**src/rtl/outdisp_pkg.sv**
```systemverilog
// Shared types and constants for the output-display controller.
// OUTDISP_SIGNED_EN (defined in the top) selects signed display mode.
package outdisp_pkg;

  typedef enum logic [1:0] {
    ST_IDLE,
    ST_CONV,
    ST_COMMIT
  } state_t;

  localparam logic [6:0] SEG_BLANK = 7'b0000000;
  localparam logic [6:0] SEG_MINUS = 7'b1000000;

  // Digit code routed through the decoder to request the minus sign
  localparam logic [3:0] DIG_MINUS = 4'hA;

  // Segment font for 0..9, gfedcba, active-high; entry 0 is digit 0
  localparam logic [9:0][6:0] FONT = {
    7'b1101111, 7'b1111111, 7'b0000111, 7'b1111101, 7'b1101101,
    7'b1100110, 7'b1001111, 7'b1011011, 7'b0000110, 7'b0111111
  };

endpackage

```
**src/rtl/seg7_decode.sv**
```systemverilog
// Combinational digit-to-segment decoder with blanking and minus-sign code.
module seg7_decode
  import outdisp_pkg::*;
(
  input  logic [3:0] i_digit,
  input  logic       i_blank,
  output logic [6:0] o_seg
);

  always_comb begin
    o_seg = SEG_BLANK;
    if (!i_blank) begin
      if (i_digit == DIG_MINUS) o_seg = SEG_MINUS;
      else if (i_digit <= 4'd9) o_seg = FONT[i_digit];
    end
  end

endmodule

```
**src/rtl/outdisp_ctrl.sv**
```systemverilog
// Output-port capture, iterative binary-to-BCD conversion and 4-digit scan.
// Define OUTDISP_SIGNED_EN to display the byte as two's complement with a minus sign.
module outdisp_ctrl
  import outdisp_pkg::*;
#(
  parameter int SCAN_BITS = 10
) (
  input  logic       clk,
  input  logic       clr,
  input  logic [7:0] busin,
  input  logic       wa,
  output logic [7:0] value,
  output logic       busy,
  output logic [3:0] an,
  output logic [6:0] seg
);

  state_t                 r_state;
  logic [7:0]             r_value;
  logic [7:0]             r_sh;
  logic [11:0]            r_bcd;
  logic [2:0]             r_cnt;
  logic                   r_dirty;
  logic                   r_busy;
  logic [3:0]             r_hun, r_ten, r_uni;
  logic [SCAN_BITS-1:0]   r_scan;
`ifdef OUTDISP_SIGNED_EN
  logic                   r_sign;
  logic                   r_neg;
`endif

  logic [7:0] w_load_byte;
  logic [1:0] w_sel;
  logic [3:0] w_digit;
  logic       w_blank;

  function automatic logic [7:0] load_mag(input logic [7:0] b);
`ifdef OUTDISP_SIGNED_EN
    logic signed [7:0] s;
    s = signed'(b);
    // -(-128) wraps back to 8'h80, which is the wanted magnitude 128
    return (s < 0) ? 8'(-s) : b;
`else
    return b;
`endif
  endfunction

  function automatic logic [11:0] add3(input logic [11:0] b);
    logic [11:0] r;
    r = b;
    for (int i = 0; i < 3; i++)
      if (r[i*4 +: 4] >= 4'd5) r[i*4 +: 4] = r[i*4 +: 4] + 4'd3;
    return r;
  endfunction

  // A COMMIT restart without a fresh write reconverts the pending byte
  always_comb begin
    w_load_byte = busin;
    if (r_state == ST_COMMIT && !wa) w_load_byte = r_value;
  end

  always_ff @(posedge clk) begin
    if (!clr) begin
      r_state <= ST_IDLE;
      r_value <= 8'h00;
      r_dirty <= 1'b0;
      r_busy  <= 1'b0;
      r_cnt   <= 3'd0;
      r_hun   <= 4'd0;
      r_ten   <= 4'd0;
      r_uni   <= 4'd0;
      r_scan  <= '0;
`ifdef OUTDISP_SIGNED_EN
      r_sign  <= 1'b0;
      r_neg   <= 1'b0;
`endif
    end else begin
      r_scan <= r_scan + 1'b1;
      if (wa) r_value <= busin;
      case (r_state)
        ST_IDLE: begin
          if (wa) begin
            r_sh    <= load_mag(w_load_byte);
            r_bcd   <= 12'd0;
            r_cnt   <= 3'd0;
`ifdef OUTDISP_SIGNED_EN
            r_sign  <= w_load_byte[7];
`endif
            r_state <= ST_CONV;
            r_busy  <= 1'b1;
          end
        end
        ST_CONV: begin
          {r_bcd, r_sh} <= {add3(r_bcd), r_sh} << 1;
          r_cnt <= r_cnt + 3'd1;
          if (wa) r_dirty <= 1'b1;
          if (r_cnt == 3'd7) r_state <= ST_COMMIT;
        end
        ST_COMMIT: begin
          r_hun   <= r_bcd[11:8];
          r_ten   <= r_bcd[7:4];
          r_uni   <= r_bcd[3:0];
`ifdef OUTDISP_SIGNED_EN
          r_neg   <= r_sign;
`endif
          r_dirty <= 1'b0;
          if (wa || r_dirty) begin
            r_sh    <= load_mag(w_load_byte);
            r_bcd   <= 12'd0;
            r_cnt   <= 3'd0;
`ifdef OUTDISP_SIGNED_EN
            r_sign  <= w_load_byte[7];
`endif
            r_state <= ST_CONV;
          end else begin
            r_state <= ST_IDLE;
            r_busy  <= 1'b0;
          end
        end
        default: begin
          r_state <= ST_IDLE;
          r_busy  <= 1'b0;
        end
      endcase
    end
  end

  assign w_sel = r_scan[SCAN_BITS-1 -: 2];

  always_comb begin
    w_digit = r_uni;
    w_blank = 1'b0;
    case (w_sel)
      2'd0: w_digit = r_uni;
      2'd1: begin
        w_digit = r_ten;
        w_blank = (r_hun == 4'd0) && (r_ten == 4'd0);
      end
      2'd2: begin
        w_digit = r_hun;
        w_blank = (r_hun == 4'd0);
      end
      default: begin
        w_digit = DIG_MINUS;
`ifdef OUTDISP_SIGNED_EN
        w_blank = !r_neg;
`else
        w_blank = 1'b1;
`endif
      end
    endcase
  end

  seg7_decode u_dec (
    .i_digit (w_digit),
    .i_blank (w_blank),
    .o_seg   (seg)
  );

  assign an    = 4'b0001 << w_sel;
  assign value = r_value;
  assign busy  = r_busy;

endmodule

```
**config.mk**
```make
export PLATFORM = ihp-sg13g2
export DESIGN_NAME = outdisp_ctrl
export DESIGN_NICKNAME = d
export VERILOG_FILES = /design/src/rtl/outdisp_pkg.sv /design/src/rtl/seg7_decode.sv /design/src/rtl/outdisp_ctrl.sv
export SDC_FILE = /design/constraint.sdc
export NUM_CORES = 1
export LEC_CHECK = 0
export ABC_AREA = 1
export CAP_MARGIN = 5
export CORE_MARGIN = 22
export CORE_UTILIZATION = 55
export DETAILED_ROUTE_END_ITERATION = 12
export DONT_BUFFER_PORTS = 1
export GPL_ROUTABILITY_DRIVEN = 1
export PLACE_DENSITY = 0.73
export SYNTH_ARGS = -nofsm -noshare
export SYNTH_HDL_FRONTEND = slang
export SYNTH_SLANG_ARGS = --single-unit
```
**constraint.sdc**
```tcl
create_clock -name clk -period 2.28 [get_ports clk]
set_input_delay 0.342 -clock clk [delete_from_list [all_inputs] [get_ports clk]]
set_output_delay 0.342 -clock clk [all_outputs]
set_load 0.02 [all_outputs]
```
After elaboration in Yosys (flattened, before gate mapping)

Memories as Yosys holds them, arrays and structs flattened.
Cells that the tools add are included.

Muxes and demuxes: 27
Add/sub/neg operators: 5
Shift operators: 1
Reduce and logical (&&, ||, !) cells: 15
Equality and inequality tests: 11
Bitwise operators: 1
Magnitude comparators: 5

Operators with widths:

| kind                                                                                | number |
|---|---|
| 12-bit case mux with 3 select lines                                                 | 1 |
| 7-bit two-way mux                                                                   | 4 |
| 12-bit two-way mux                                                                  | 2 |
| 8-bit two-way mux                                                                   | 3 |
| 8-bit case mux with 3 select lines                                                  | 1 |
| 4-bit by 3-bit greater-or-equal comparator with 1-bit output, second input constant | 3 |
| 4-bit case mux with 3 select lines                                                  | 1 |
| 10-bit by 1-bit adder with 10-bit output, second input constant                     | 1 |
| 3-bit two-way mux                                                                   | 3 |
| 3-bit case mux with 3 select lines                                                  | 1 |
| 4-bit by 2-bit adder with 4-bit output, second input constant                       | 2 |
| 4-bit zero test                                                                     | 2 |
| 4-bit two-way mux                                                                   | 2 |
| 2-bit inequality test, second input constant                                        | 4 |
| 1-bit case mux with 3 select lines                                                  | 2 |
| 2-bit case mux with 3 select lines                                                  | 1 |
| 3-bit AND reduction                                                                 | 2 |
| 4-bit by 5-bit less-than comparator with 1-bit output, second input constant        | 1 |
| 2-bit by 1-bit equality test with 1-bit output, second input constant               | 2 |
| 2-bit equality test, second input constant                                          | 2 |
| 4-bit equality test, second input constant                                          | 1 |
| 4-bit <= comparator, second input constant                                          | 1 |
| 2-bit zero test                                                                     | 2 |
| 2-bit two-way mux                                                                   | 2 |
| 15 further kinds                                                                    | 19 |

Register bits after elaboration: 57
Bits of input ports: 11
Logic and storage cells: 77
Memories: 1
ROM bits: 112

Memories:

| memory          | depth | width | read ports | clocked after Yosys merged registers in | wr ports | RTL line          | source |
|---|---|---|---|---|---|---|---|
| (no name shown) | 16    | 7     | 1          | 0                                       | 0        | seg7_decode.sv:14 | `else if (i_digit <= 4'd9) o_seg = FONT[i_digit];` |

Longest topological paths before layout

Gate-level depths: netlist (run 1).

Depth after elaboration: 7
Mapped depth: 11
Gate-level depth less buffers: 10

Cells and area by module

A second synthesis (run 1) with hierarchy kept.

Cell total of the unflattened synthesis: 358
Area total of the unflattened synthesis: 5372.0 sq um

Modules (own cells, without submodules):

| module       | times used | area an instance (sq um) | cells each |
|---|---|---|---|
| outdisp_ctrl | 1          | 5099.9                   | 327 |
| seg7_decode  | 1          | 272.2                    | 31 |

Worst setup path after synthesis (run 1)

Ideal clock, no wire load.

Path type: register to output
From: register r_scan[8]
To: output seg[0]
Data arrival time: 0.978 ns
Cell stages (with the launch flop): 8
Buffers on the path: 0
Path slack: 0.960 ns
Data required time: 1.938 ns
Cells stage by stage: dfrbpq_1 -> nor2_2 -> inv_2 -> nor2b_1 -> nand2b_2 -> o21ai_1 -> nand2_2 -> a21oi_1

Word-level cells in the longest chain between the ends: 7
Elaborated cells between the ends (all ways): 12

Ends and longest elaborated chain:

| element                                     | RTL line            | source |
|---|---|---|
| start, declared                             | outdisp_ctrl.sv:26  | `logic [SCAN_BITS-1:0] r_scan;` |
| start signal, assigned                      | outdisp_ctrl.sv:78  | `r_scan <= r_scan + 1'b1;` |
| 2-bit equality test (tied with other cells) | outdisp_ctrl.sv:133 | `case (w_sel)` |
| 4-bit case mux with 3 select lines          | outdisp_ctrl.sv:133 |  |
| memory 16 x 7 bit                           | -                   |  |
| 7-bit two-way mux (not written as such)     | seg7_decode.sv:14   |  |
| 7-bit two-way mux                           | seg7_decode.sv:14   |  |
| 7-bit two-way mux                           | seg7_decode.sv:13   | `if (i_digit == DIG_MINUS) o_seg = SEG_MINUS;` |
| 7-bit two-way mux (*)                       | seg7_decode.sv:12   | `if (!i_blank) begin` |
| end, declared                               | outdisp_ctrl.sv:15  | `output logic [6:0] seg` |

Mark *: on every way between the ends. The rest lies on a longest branch, timed or not. The select of a mux whose other input is x is not followed.

Worst setup path after layout (run 1)

From: register r_scan[9]
To: output seg[1]

Same word-level chain as after synthesis.

==> results of run 1 <==
## layout make-up
| type | instances | area, sq um | share of cell area (%) |
|---|---|---|---|
| clock buffer | 17 | 391.9 | 6.332 |
| clock inverter | 7 | 38.10 | 0.6157 |
| inverter | 45 | 257.6 | 4.163 |
| multi-input combinational | 253 | 2201 | 35.56 |
| sequential | 57 | 2792 | 45.12 |
| tie | 57 | 413.7 | 6.684 |
| timing repair buffer | 13 | 94.35 | 1.524 |
## worst min path at each step
stage	cells past startpoint	start	slack [ns]	to
final	2	clr	0.11	r_hun[3]
after global routing	2	clr	0.10	r_hun[1]
after CTS	2	clr	0.11	r_scan[8]
after detailed placement	1	r_scan[0]	0.26	r_scan[0]
after global placement	1	r_scan[0]	0.26	r_scan[0]
after floorplan	1	r_scan[0]	0.25	r_scan[0]
## metal layers
layer   share of wire (%)  wire, um
Metal2                 55      4794
Metal3                 42      3655
Metal4                2.8       242
Metal5                  0         0
## report_power, final
part           switching [uW]  internal (uW)
registers                42.5           1460
logic                     127           62.2
clock network             284            536
total                     453           2060
## cell families (layout without fill, tap and decap cells)
kind of cell           Yosys count  in the layout  share of synthesized area (%)
buffers and inverters           57             82                          7.331
AO/OA/AOI/OAI                   98             98                          17.18
AND/OR/NAND/NOR                155            155                          23.61
flip-flops                      57             57                          51.75
other                            1             57                         0.1345
## layout by cell type, fill, tap and decap left out
master,count
buf_8,16
o21ai_1,39
buf_4,1
inv_1,47
nand2_2,8
a21o_1,5
nand2_1,37
a21oi_1,43
inv_4,1
nor3_1,20
inv_2,4
nand2b_1,8
nor2_1,58
dfrbpq_1,57
nand2b_2,1
nor4_1,1
nor2_2,5
nor3_2,1
a22oi_1,11
nor2b_1,4
tiehi,57
buf_1,13
nand3_1,11
nand4_1,1
## registers in the layout, summed over array words and instances (netlist names), 2 cells and up
name	cells
r_ten	4
r_state	2
r_scan	10
value	8
r_uni	4
r_hun	4
r_sh	8
r_cnt	3
r_bcd	12
## critical path: cells and delay by family, from the launching register on
kind	cells	cell delay, ns
DFF	1	0.18
buffers and inverters	2	0.24
and+or+nand+nor	4	0.45
AOI/OAI and AO/OA	2	0.39
## metrics by stage
| step | power (uW) | cells | setup slack, ns |
|---|---|---|---|
| 2_1_floorplan | 1660 | 424 | 0.9603 |
| 3_3_place_gp | 1699 | 425 | 0.7587 |
| 3_5_place_dp | 1704 | 425 | 0.6895 |
| 4_1_cts | 2532 | 449 | 0.3358 |
| 5_1_grt | 2608 | 449 | 0.2030 |
| 6_report | 2512 | 449 | 0.3587 |
==> flow_metrics.py, run 1 <==
metrics = {
    "timing": {
        "fin_skew_ns": 0.002814,
        "setup_violations": 0,
        "setup_tns_ns": 0,
        "max_slew_margin_pct": 91.23,
        "fmax_mhz": 520.5,
        "drv_fanout": 1,
        "timing.final.crit_period_ns": 1.921,
        "hold_viol_final": 0,
        "timing.hold.ws_ns": 0.1087,
        "tightestPinTransition_ns": 0.2200,
        "fin_crit_sh_pct": 84.27,
        "rsz0062_at_grt": "no",
        "drv_slew": 0,
    },
    "synthesis": {
        "yosysTopAreaCell": "dfrbpq_1",
        "syn_avg_cell_area_sq_um": 14.66,
        "synth.cell_area_sq_um": 5396,
        "synthTopCellsByCount": "nor2_1, dfrbpq_1, a21oi_1, inv_1, o21ai_1",
        "synth_flop_cell": "dfrbpq_1",
        "synth_most_common_cell": "nor2_1",
        "yosysTopAreaCellShare_pct": 51.75,
        "synthTopCellsByArea": "dfrbpq_1, nor2_1, a21oi_1",
        "ys_seq_area_share_pct": 51.75,
        "synth_seq_cells": 57,
        "synth_cell_types": 25,
        "ys_warn_count": 1,
        "syn_inst": 368,
    },
    "critical_path": {
        "regToRegEndpoint": "r_state[0]",
        "crit_fanout": 8,
        "critical_path_class": "register to output port",
        "end_kind": "output port",
        "r2r_cells": 7,
        "r2r_start": "r_state[0]",
        "cp.required_ns": 1.94,
        "r2r_slack_ns": 1.01,
        "crit_slowest_cell": "a21oi_1",
        "cpPeakStageDelay_ns": 0.22,
        "cp.arrival_ns": 1.58,
        "crit_start": "r_scan[9]",
        "crit_chain": "buf_1, nor2_2, inv_2, nor2b_1, nand2b_2, o21ai_1, nand2_2, a21oi_1",
        "worst_setup_path_start_kind": "register",
        "cp-endpoint": "seg[1]",
    },
    "global_routing": {
        "busiest_layer": "Metal2",
        "grt_max_degree": 19,
        "gr-total-overflow": 0,
        "use_metal3_pct": 9.281,
        "groute.usage.overall_pct": 6.290,
        "grt_pass1_wl_um": 14260,
        "antenna_found_initial": 0,
        "grt_pass1_vias": 2481,
        "use_metal4_pct": 0,
        "metal2_usage_pct": 16.86,
    },
    "routing": {
        "wire_per_inst_um": 19.36,
        "via_per_inst": 5.628,
        "first_iter_violations": 111,
        "vias": 2527,
        "ant_nets": 0,
        "drcViolationCount": 0,
        "drt-pass1-iter-count": 4,
        "wirelength_um": 8691,
    },
    "clock_tree": {
        "clk_pin_slew_ns": 0.03,
        "cts_sinks": 57,
        "post-cts-setup-buffers": 0,
        "cts_tree": "done",
        "cts_buffers": 17,
        "hold_buffers": 0,
        "worstSkewPairLatency_ns": 0.32,
        "ctsLongestPathBuffers": 2,
        "htreeDepth": 4,
        "ctsResizeCount": 0,
        "root_buffer": "buf_4",
    },
    "floorplan": {
        "fp.coreArea_sq_um": 9718,
        "die_x_um": 143.1,
        "start_util_pct": 55.53,
        "fp.dieH_um": 143.1,
        "num_rows": 26,
        "io_pins": 31,
        "taps": 0,
        "die_area_sq_um": 20460,
    },
    "final_layout": {
        "fillers": 518,
        "drive_above_1_share_pct": 8.241,
        "diodes": 0,
        "area_growth_pct": 14.69,
        "final_cell_area_sq_um": 6189,
        "final_nets": 455,
        "fin_util_pct": 63.69,
    },
    "min_path": {
        "hold_class": "input port to register",
    },
    "power_and_ir_drop": {
        "peakVddDrop_uv": 3959,
        "p_leak_uw": 0.2467,
        "p_per_area_nw_per_um2": 405.9,
    },
    "run_status": {
        "violations": "fanout limit",
        "outcome": "complete, but fails checks",
    },
    "placed_design": {
        "hpwl_um": 6917,
        "place_area_sq_um": 5759,
        "numPortBuffers": 0,
        "gp_congestion": 0.4836,
    },
    "flow_run": {
        "maxCapViolations": 0,
    },
}
(Power assumes the default switching activity.)
==> run 2: changes to the inputs <==
--- a/config.mk
+++ b/config.mk
@@ -5,14 +5,14 @@
 export SDC_FILE = /design/constraint.sdc
 export NUM_CORES = 1
 export LEC_CHECK = 0
-export ABC_AREA = 1
+export ABC_AREA = 0
 export CAP_MARGIN = 5
 export CORE_MARGIN = 22
 export CORE_UTILIZATION = 55
 export DETAILED_ROUTE_END_ITERATION = 12
 export DONT_BUFFER_PORTS = 1
 export GPL_ROUTABILITY_DRIVEN = 1
-export PLACE_DENSITY = 0.73
+export PLACE_DENSITY = 0.76
 export SYNTH_ARGS = -nofsm -noshare
 export SYNTH_HDL_FRONTEND = slang
 export SYNTH_SLANG_ARGS = --single-unit
==> constraint.sdc (replaced) <==
create_clock -name clk -period 1.65 [get_ports clk]
set_input_delay 0.2475 -clock clk [delete_from_list [all_inputs] [get_ports clk]]
set_output_delay 0.2475 -clock clk [all_outputs]
set_load 0.02 [all_outputs]
==> run 2 against run 1 <==
Against the previous run:
- combinational power barely moved
- critical path type unchanged
- clock power rose by 39%
- die area increased by 4.3%
- first-iteration DRC count is 20% higher
- critical path depth decreased by 1
- critical endpoint is now seg[5]
- wire length up 7.3%
- largest cell class unchanged
- core utilization grew 3.4 points
- register-to-register slack got worse by 0.70 ns
- the flow finishes with violations (fanout limit, setup timing)
==> flow_metrics.py, run 2 <==
metrics = {
    "run_status": {
        "outcome": "complete, but fails checks",
        "violations": "fanout limit, setup timing",
    },
    "clock_tree": {
        "worstSkewPairLatency_ns": 0.33,
        "cts_buffers": 17,
        "htreeDepth": 4,
        "ctsLongestPathBuffers": 2,
        "root_buffer": "buf_4",
        "clk_pin_slew_ns": 0.03,
        "cts_sinks": 57,
        "cts_tree": "done",
    },
    "min_path": {
        "hold_class": "input port to register",
    },
    "final_layout": {
        "fin_util_pct": 67.05,
        "mostFrequentLayoutCells": "tiehi, dfrbpq_1, nand2_1",
        "diodes": 0,
        "drive_above_1_share_pct": 9.804,
        "largestRegisters": "r_bcd x12, r_scan x10",
        "layoutNonFillerInstCount": 459,
        "largest_reg_flops": 12,
        "final_nets": 465,
        "area_growth_pct": 16.92,
        "mostFrequentLayoutCell": "tiehi",
        "top_register": "r_bcd",
    },
    "floorplan": {
        "taps": 0,
        "fp.dieH_um": 146.1,
        "die_area_sq_um": 21350,
        "fp.coreArea_sq_um": 10000,
        "io_pins": 31,
        "num_rows": 26,
        "start_util_pct": 57.35,
        "die_x_um": 146.1,
    },
    "timing": {
        "timing.final.crit_period_ns": 1.662,
        "tightestPinTransition_ns": 0.2703,
        "setup_violations": 1,
        "max_slew_margin_pct": 89.22,
        "drv_slew": 0,
        "drv_fanout": 1,
        "fin_crit_sh_pct": 100.8,
        "fin_skew_ns": 0.004364,
        "rsz0062_at_grt": "yes",
        "layout_setup_ws_ns": -0.01244,
        "hold_viol_final": 0,
        "fmax_mhz": 601.5,
        "timing.hold.ws_ns": 0.02591,
    },
    "critical_path": {
        "cpPeakStageDelay_ns": 0.24,
        "cp.arrival_ns": 1.41,
        "crit_fanout": 7,
        "end_kind": "output port",
        "cp.required_ns": 1.40,
        "worst_setup_path_start_kind": "register",
        "crit_chain": "buf_8, mux2_2, nor2_2, or2_1, nand2_1, a221oi_1, buf_2",
        "crit_slowest_cell": "dfrbpq_2",
        "critical_path_class": "register to output port",
    },
    "global_routing": {
        "antenna_found_initial": 0,
        "grt_pass1_wl_um": 15310,
        "grt_pass1_vias": 2615,
        "gr-total-overflow": 0,
        "grt_max_degree": 21,
        "groute.usage.overall_pct": 6.244,
    },
    "routing": {
        "vias": 2614,
        "dr_wl_metal4_um": 212,
        "wire_per_inst_um": 20.31,
        "wirelength_um": 9323,
        "drt-pass1-iter-count": 4,
        "via_per_inst": 5.695,
        "dr_wl_metal3_um": 3769,
        "wl_metal2_um": 5341,
        "first_iter_violations": 133,
        "ant_nets": 0,
        "drcViolationCount": 0,
    },
    "synthesis": {
        "synth.cell_area_sq_um": 5735,
        "synth_cell_types": 33,
        "ys_warn_count": 1,
        "synthTopCellsByCount": "dfrbpq_1, a21oi_1, nand2_1, o21ai_1, nor2_1",
        "synth_most_common_cell": "dfrbpq_1",
        "synthTopCellsByArea": "dfrbpq_1, a21oi_1, nand2_1",
        "ys_seq_area_share_pct": 48.69,
        "synth_flop_cell": "dfrbpq_1",
        "synth_seq_cells": 57,
        "syn_avg_cell_area_sq_um": 15.84,
        "yosysTopAreaCellShare_pct": 48.69,
        "syn_inst": 362,
        "yosysTopAreaCell": "dfrbpq_1",
    },
    "placed_design": {
        "hpwl_um": 6946,
        "numPortBuffers": 0,
        "dp.cells": 425,
        "gp_congestion": 0.5228,
    },
    "flow_run": {
        "maxCapViolations": 0,
    },
    "power_and_ir_drop": {
        "finalPower_uw": 3369,
        "p_per_area_nw_per_um2": 502.4,
        "p_leak_uw": 0.2385,
        "peakVddDrop_uv": 6115,
    },
}
## run 2: cell types whose count changed after synthesis, sizes merged, moves of 7 or more
cell,before,now
mux2,0,12
nand2b,9,31
xor2,0,7
nor3,21,7
nor2,63,35
buf,12,19
inv,45,4
## run 2: power by group
part	internal (uW)	switching (uW)
Combinational	80.8	106
Clock	741	401
Sequential	1980	59.3
Total	2800	567
## run 2: area by class of cell
| cell class | instances | area (sq um) |
|---|---|---|
| tie | 57 | 413.7 |
| multi-input combinational | 281 | 2734 |
| timing repair buffer | 36 | 308.4 |
| fill | 502 | 3295 |
| sequential | 57 | 2796 |
| inverter | 4 | 23.59 |
| clock buffer | 17 | 391.9 |
| clock inverter | 7 | 38.10 |
## run 2: cell families (layout without fill, tap and decap cells)
logic type,Yosys count,after routing,share of synthesized area [%]
AOI/OAI and AO/OA,102,102,17.27
DFF,57,57,48.69
muxes,12,12,3.891
xor gates and xnor gates,12,12,3.037
and+or+nand+nor,155,155,23.19
buffers and inverters,23,64,3.797
other,1,57,0.1266
## run 2: through the flow
| step | area (sq um) | TNS (ns) | setup slack, ns |
|---|---|---|---|
| 2_1_floorplan | 6142 | 0 | 0.2936 |
| 3_3_place_gp | 6140 | 0 | 0.2606 |
| 3_5_place_dp | 6140 | 0 | 0.1901 |
| 4_1_cts | 6650 | -0.03355 | -0.03355 |
| 5_1_grt | 6706 | -0.4147 | -0.08964 |
| 6_report | 6706 | -0.01244 | -0.01244 |
## run 2: critical path: cells and delay by family, from the launching register on
family | cells | cell delay, ns
simple gates | 3 | 0.30
flops | 1 | 0.24
compound gates | 1 | 0.14
mux | 1 | 0.17
buf+inv | 2 | 0.24
## run 2: what timing repair did
item                       CTS  global route
setup buffers                5             4
hold endpoints to repair     2             1
hold buffers                 1             1
pin swaps                    5             9
gates resized for setup      9             3
setup endpoints to repair    7             7
## run 2: worst paths after layout
path	endpoint	slack [ns]	depth (start not counted)	from
setup / recovery	seg[5]	-0.01	7	r_scan[8]
hold / removal	r_bcd[0]	0.03	2	clr
setup reg to reg	r_bcd[9]	0.31	6	r_state[0]
hold reg to reg	r_sh[6]	0.28	2	r_sh[6]
## run 2: per-layer routing
layer   GRT usage (%)  part of all wire, %  vias to the layer above
Metal5              0                    0                        -
Metal4              0                  2.3                        0
Metal3          8.919                   40                       51
Metal2          17.06                   57                     1142
Metal1              -                    -                     1421
==> run 3: changes to the inputs <==
--- a/config.mk
+++ b/config.mk
@@ -8,11 +8,11 @@
 export ABC_AREA = 0
 export CAP_MARGIN = 5
 export CORE_MARGIN = 22
-export CORE_UTILIZATION = 55
+export CORE_UTILIZATION = 47
 export DETAILED_ROUTE_END_ITERATION = 12
 export DONT_BUFFER_PORTS = 1
 export GPL_ROUTABILITY_DRIVEN = 1
-export PLACE_DENSITY = 0.76
+export PLACE_DENSITY = 0.66
 export SYNTH_ARGS = -nofsm -noshare
 export SYNTH_HDL_FRONTEND = slang
 export SYNTH_SLANG_ARGS = --single-unit
==> run 3 against run 2 <==
Against the previous run:
- the flow still finishes with violations (fanout limit, setup timing)
- die area rose by 12%
- via count rose by 0.69%
- wire length rose by 3.3%
- critical path type unchanged
- total power barely moved
- final area rose by 1.1%
- core utilization fell by 11 points
- first-iteration DRC count rose by 14%
- flip-flop and latch count did not move
- critical path depth did not move
- global-route usage fell by 0.50 points
- clock power barely moved
- worst hold slack improved by 0.0041 ns
- largest cell class unchanged
==> flow_metrics.py, run 3 (synthesized netlist as in run 2, its figures left out) <==
metrics = {
    "placed_design": {
        "gp_congestion": 0.5057,
        "hpwl_um": 6970,
        "dp.cells": 424,
        "numPortBuffers": 0,
    },
    "timing": {
        "drv_fanout": 1,
        "fin_skew_ns": 0.008824,
        "fmax_mhz": 605.4,
        "setup_violations": 1,
        "timing.final.crit_period_ns": 1.652,
        "fin_crit_sh_pct": 100.1,
        "hold_viol_final": 0,
        "layout_setup_ws_ns": -0.001674,
        "max_slew_margin_pct": 88.03,
        "drv_slew": 0,
        "rsz0062_at_grt": "yes",
        "tightestPinTransition_ns": 0.3001,
    },
    "global_routing": {
        "grt_pass1_vias": 2533,
        "antenna_found_initial": 0,
        "gr-total-overflow": 0,
        "grt_pass1_wl_um": 15620,
        "grt_max_degree": 21,
        "groute.usage.overall_pct": 5.740,
    },
    "critical_path": {
        "end_kind": "output port",
        "critical_path_class": "register to output port",
        "crit_fanout": 5,
        "crit_slowest_cell": "dfrbpq_2",
        "cp.required_ns": 1.40,
        "cpPeakStageDelay_ns": 0.21,
        "worst_setup_path_start_kind": "register",
        "cp.arrival_ns": 1.40,
        "crit_chain": "buf_1, mux2_2, a22oi_1, nor2b_1, a21o_1, a221oi_1, buf_2",
        "r2r_cells": 7,
    },
    "routing": {
        "first_iter_violations": 152,
        "vias": 2632,
        "via_per_inst": 5.660,
        "ant_nets": 0,
        "wire_per_inst_um": 20.71,
        "wirelength_um": 9630,
        "drcViolationCount": 0,
        "drt-pass1-iter-count": 5,
    },
    "clock_tree": {
        "cts_tree": "done",
        "root_buffer": "buf_4",
        "worstSkewPairLatency_ns": 0.33,
        "clk_pin_slew_ns": 0.03,
        "htreeDepth": 4,
        "cts_buffers": 17,
        "ctsLongestPathBuffers": 2,
        "cts_sinks": 57,
    },
    "final_layout": {
        "largestRegisters": "r_bcd x12, r_scan x10",
        "diodes": 0,
        "register_area_sq_um": 2796,
        "top_register": "r_bcd",
        "mostFrequentLayoutCell": "tiehi",
        "fillers": 678,
        "mostFrequentLayoutCells": "tiehi, dfrbpq_1, nand2_1",
        "area_growth_pct": 18.16,
        "multiInputGateArea_sq_um": 2743,
        "layoutNonFillerInstCount": 465,
        "drive_above_1_share_pct": 10.54,
        "largest_reg_flops": 12,
        "final_nets": 471,
    },
    "flow_run": {
        "maxCapViolations": 0,
    },
    "min_path": {
        "hold_class": "input port to register",
        "hold_depth": 2,
    },
    "power_and_ir_drop": {
        "peakVddDrop_uv": 4126,
        "p_per_area_nw_per_um2": 497.6,
        "p_leak_uw": 0.3619,
        "seqPwrFrac_pct": 60.4,
        "finalPower_uw": 3372,
        "p_switching_uw": 569.3,
        "p_comb_share_pct": 5.7,
        "swShare_pct": 16.88,
        "power.share.clock_pct": 33.9,
        "internal_power_uw": 2802,
    },
    "floorplan": {
        "io_pins": 31,
        "fp.dieH_um": 154.5,
        "start_util_pct": 47.60,
        "taps": 0,
        "die_x_um": 154.5,
        "num_rows": 29,
        "fp.coreArea_sq_um": 12050,
        "die_area_sq_um": 23860,
    },
    "run_status": {
        "violations": "fanout limit, setup timing",
        "outcome": "complete, but fails checks",
    },
}
## run 3: what timing repair did
action,4_1_cts,5_1_grt
resized for setup,8,11
hold buffers,1,2
setup buffers,4,10
endpoints found under the hold margin,2,2
pin swaps,5,6
endpoints found under the setup margin,7,7
## run 3: worst max-delay path, delay by kind of cell, from the launching register on
family	cells	cell delay [ns]
simple gates	1	0.16
mux	1	0.18
compound gates	3	0.32
flops	1	0.21
buf+inv	2	0.20
## run 3: through the flow
step	area, sq um	worst slack [ns]	hold slack [ns]	util, %	setup TNS [ns]
detailed placement	6131	0.1695	0.2825	50.88	0
global placement	6131	0.2425	0.2743	50.88	0
global route	6777	-0.1095	0.0001679	56.24	-0.4587
finish	6777	-0.001674	0.03006	56.24	-0.001674
CTS	6626	-0.01812	0.01319	54.99	-0.03949
floorplan	6142	0.2936	0.2626	-	0
## run 3: path summary, 6_finish.rpt
kind	start	endpoint	slack, ns
max	r_scan[8]	seg[3]	-0.002
min	busin[1]	value[1]	0.03
max reg2reg	r_state[1]	r_bcd[7]	0.40
min reg2reg	r_sh[5]	r_sh[5]	0.29
## run 3: per-layer routing
metal	routed length, um	global-route usage (%)	vias up
Metal2	5523	15.27	1150
Metal5	16	0	-
Metal4	194	0.07782	2
Metal3	3895	8.447	51
Metal1	-	-	1429
## run 3: final cells by class
class                   instances  area share [%]
clock buffers                  17           5.783
flip-flops and latches         57           41.26
multi-input cells             281           40.48
tie cells                      57           6.104
repair buffers                 42           5.408
clock inverters                 7          0.5622
inverters                       4          0.4016
## run 3: power by group through the flow
| stage | Combinational [uW] | Sequential (uW) | Clock, uW |
|---|---|---|---|
| 2_1_floorplan | 160 | 2040 | 0 |
| 3_3_place_gp | 179 | 2050 | 0 |
| 3_5_place_dp | 183 | 2050 | 0 |
| 4_1_cts | 187 | 2040 | 1170 |
| 5_1_grt | 219 | 2040 | 1230 |
| 6_report | 192 | 2040 | 1140 |
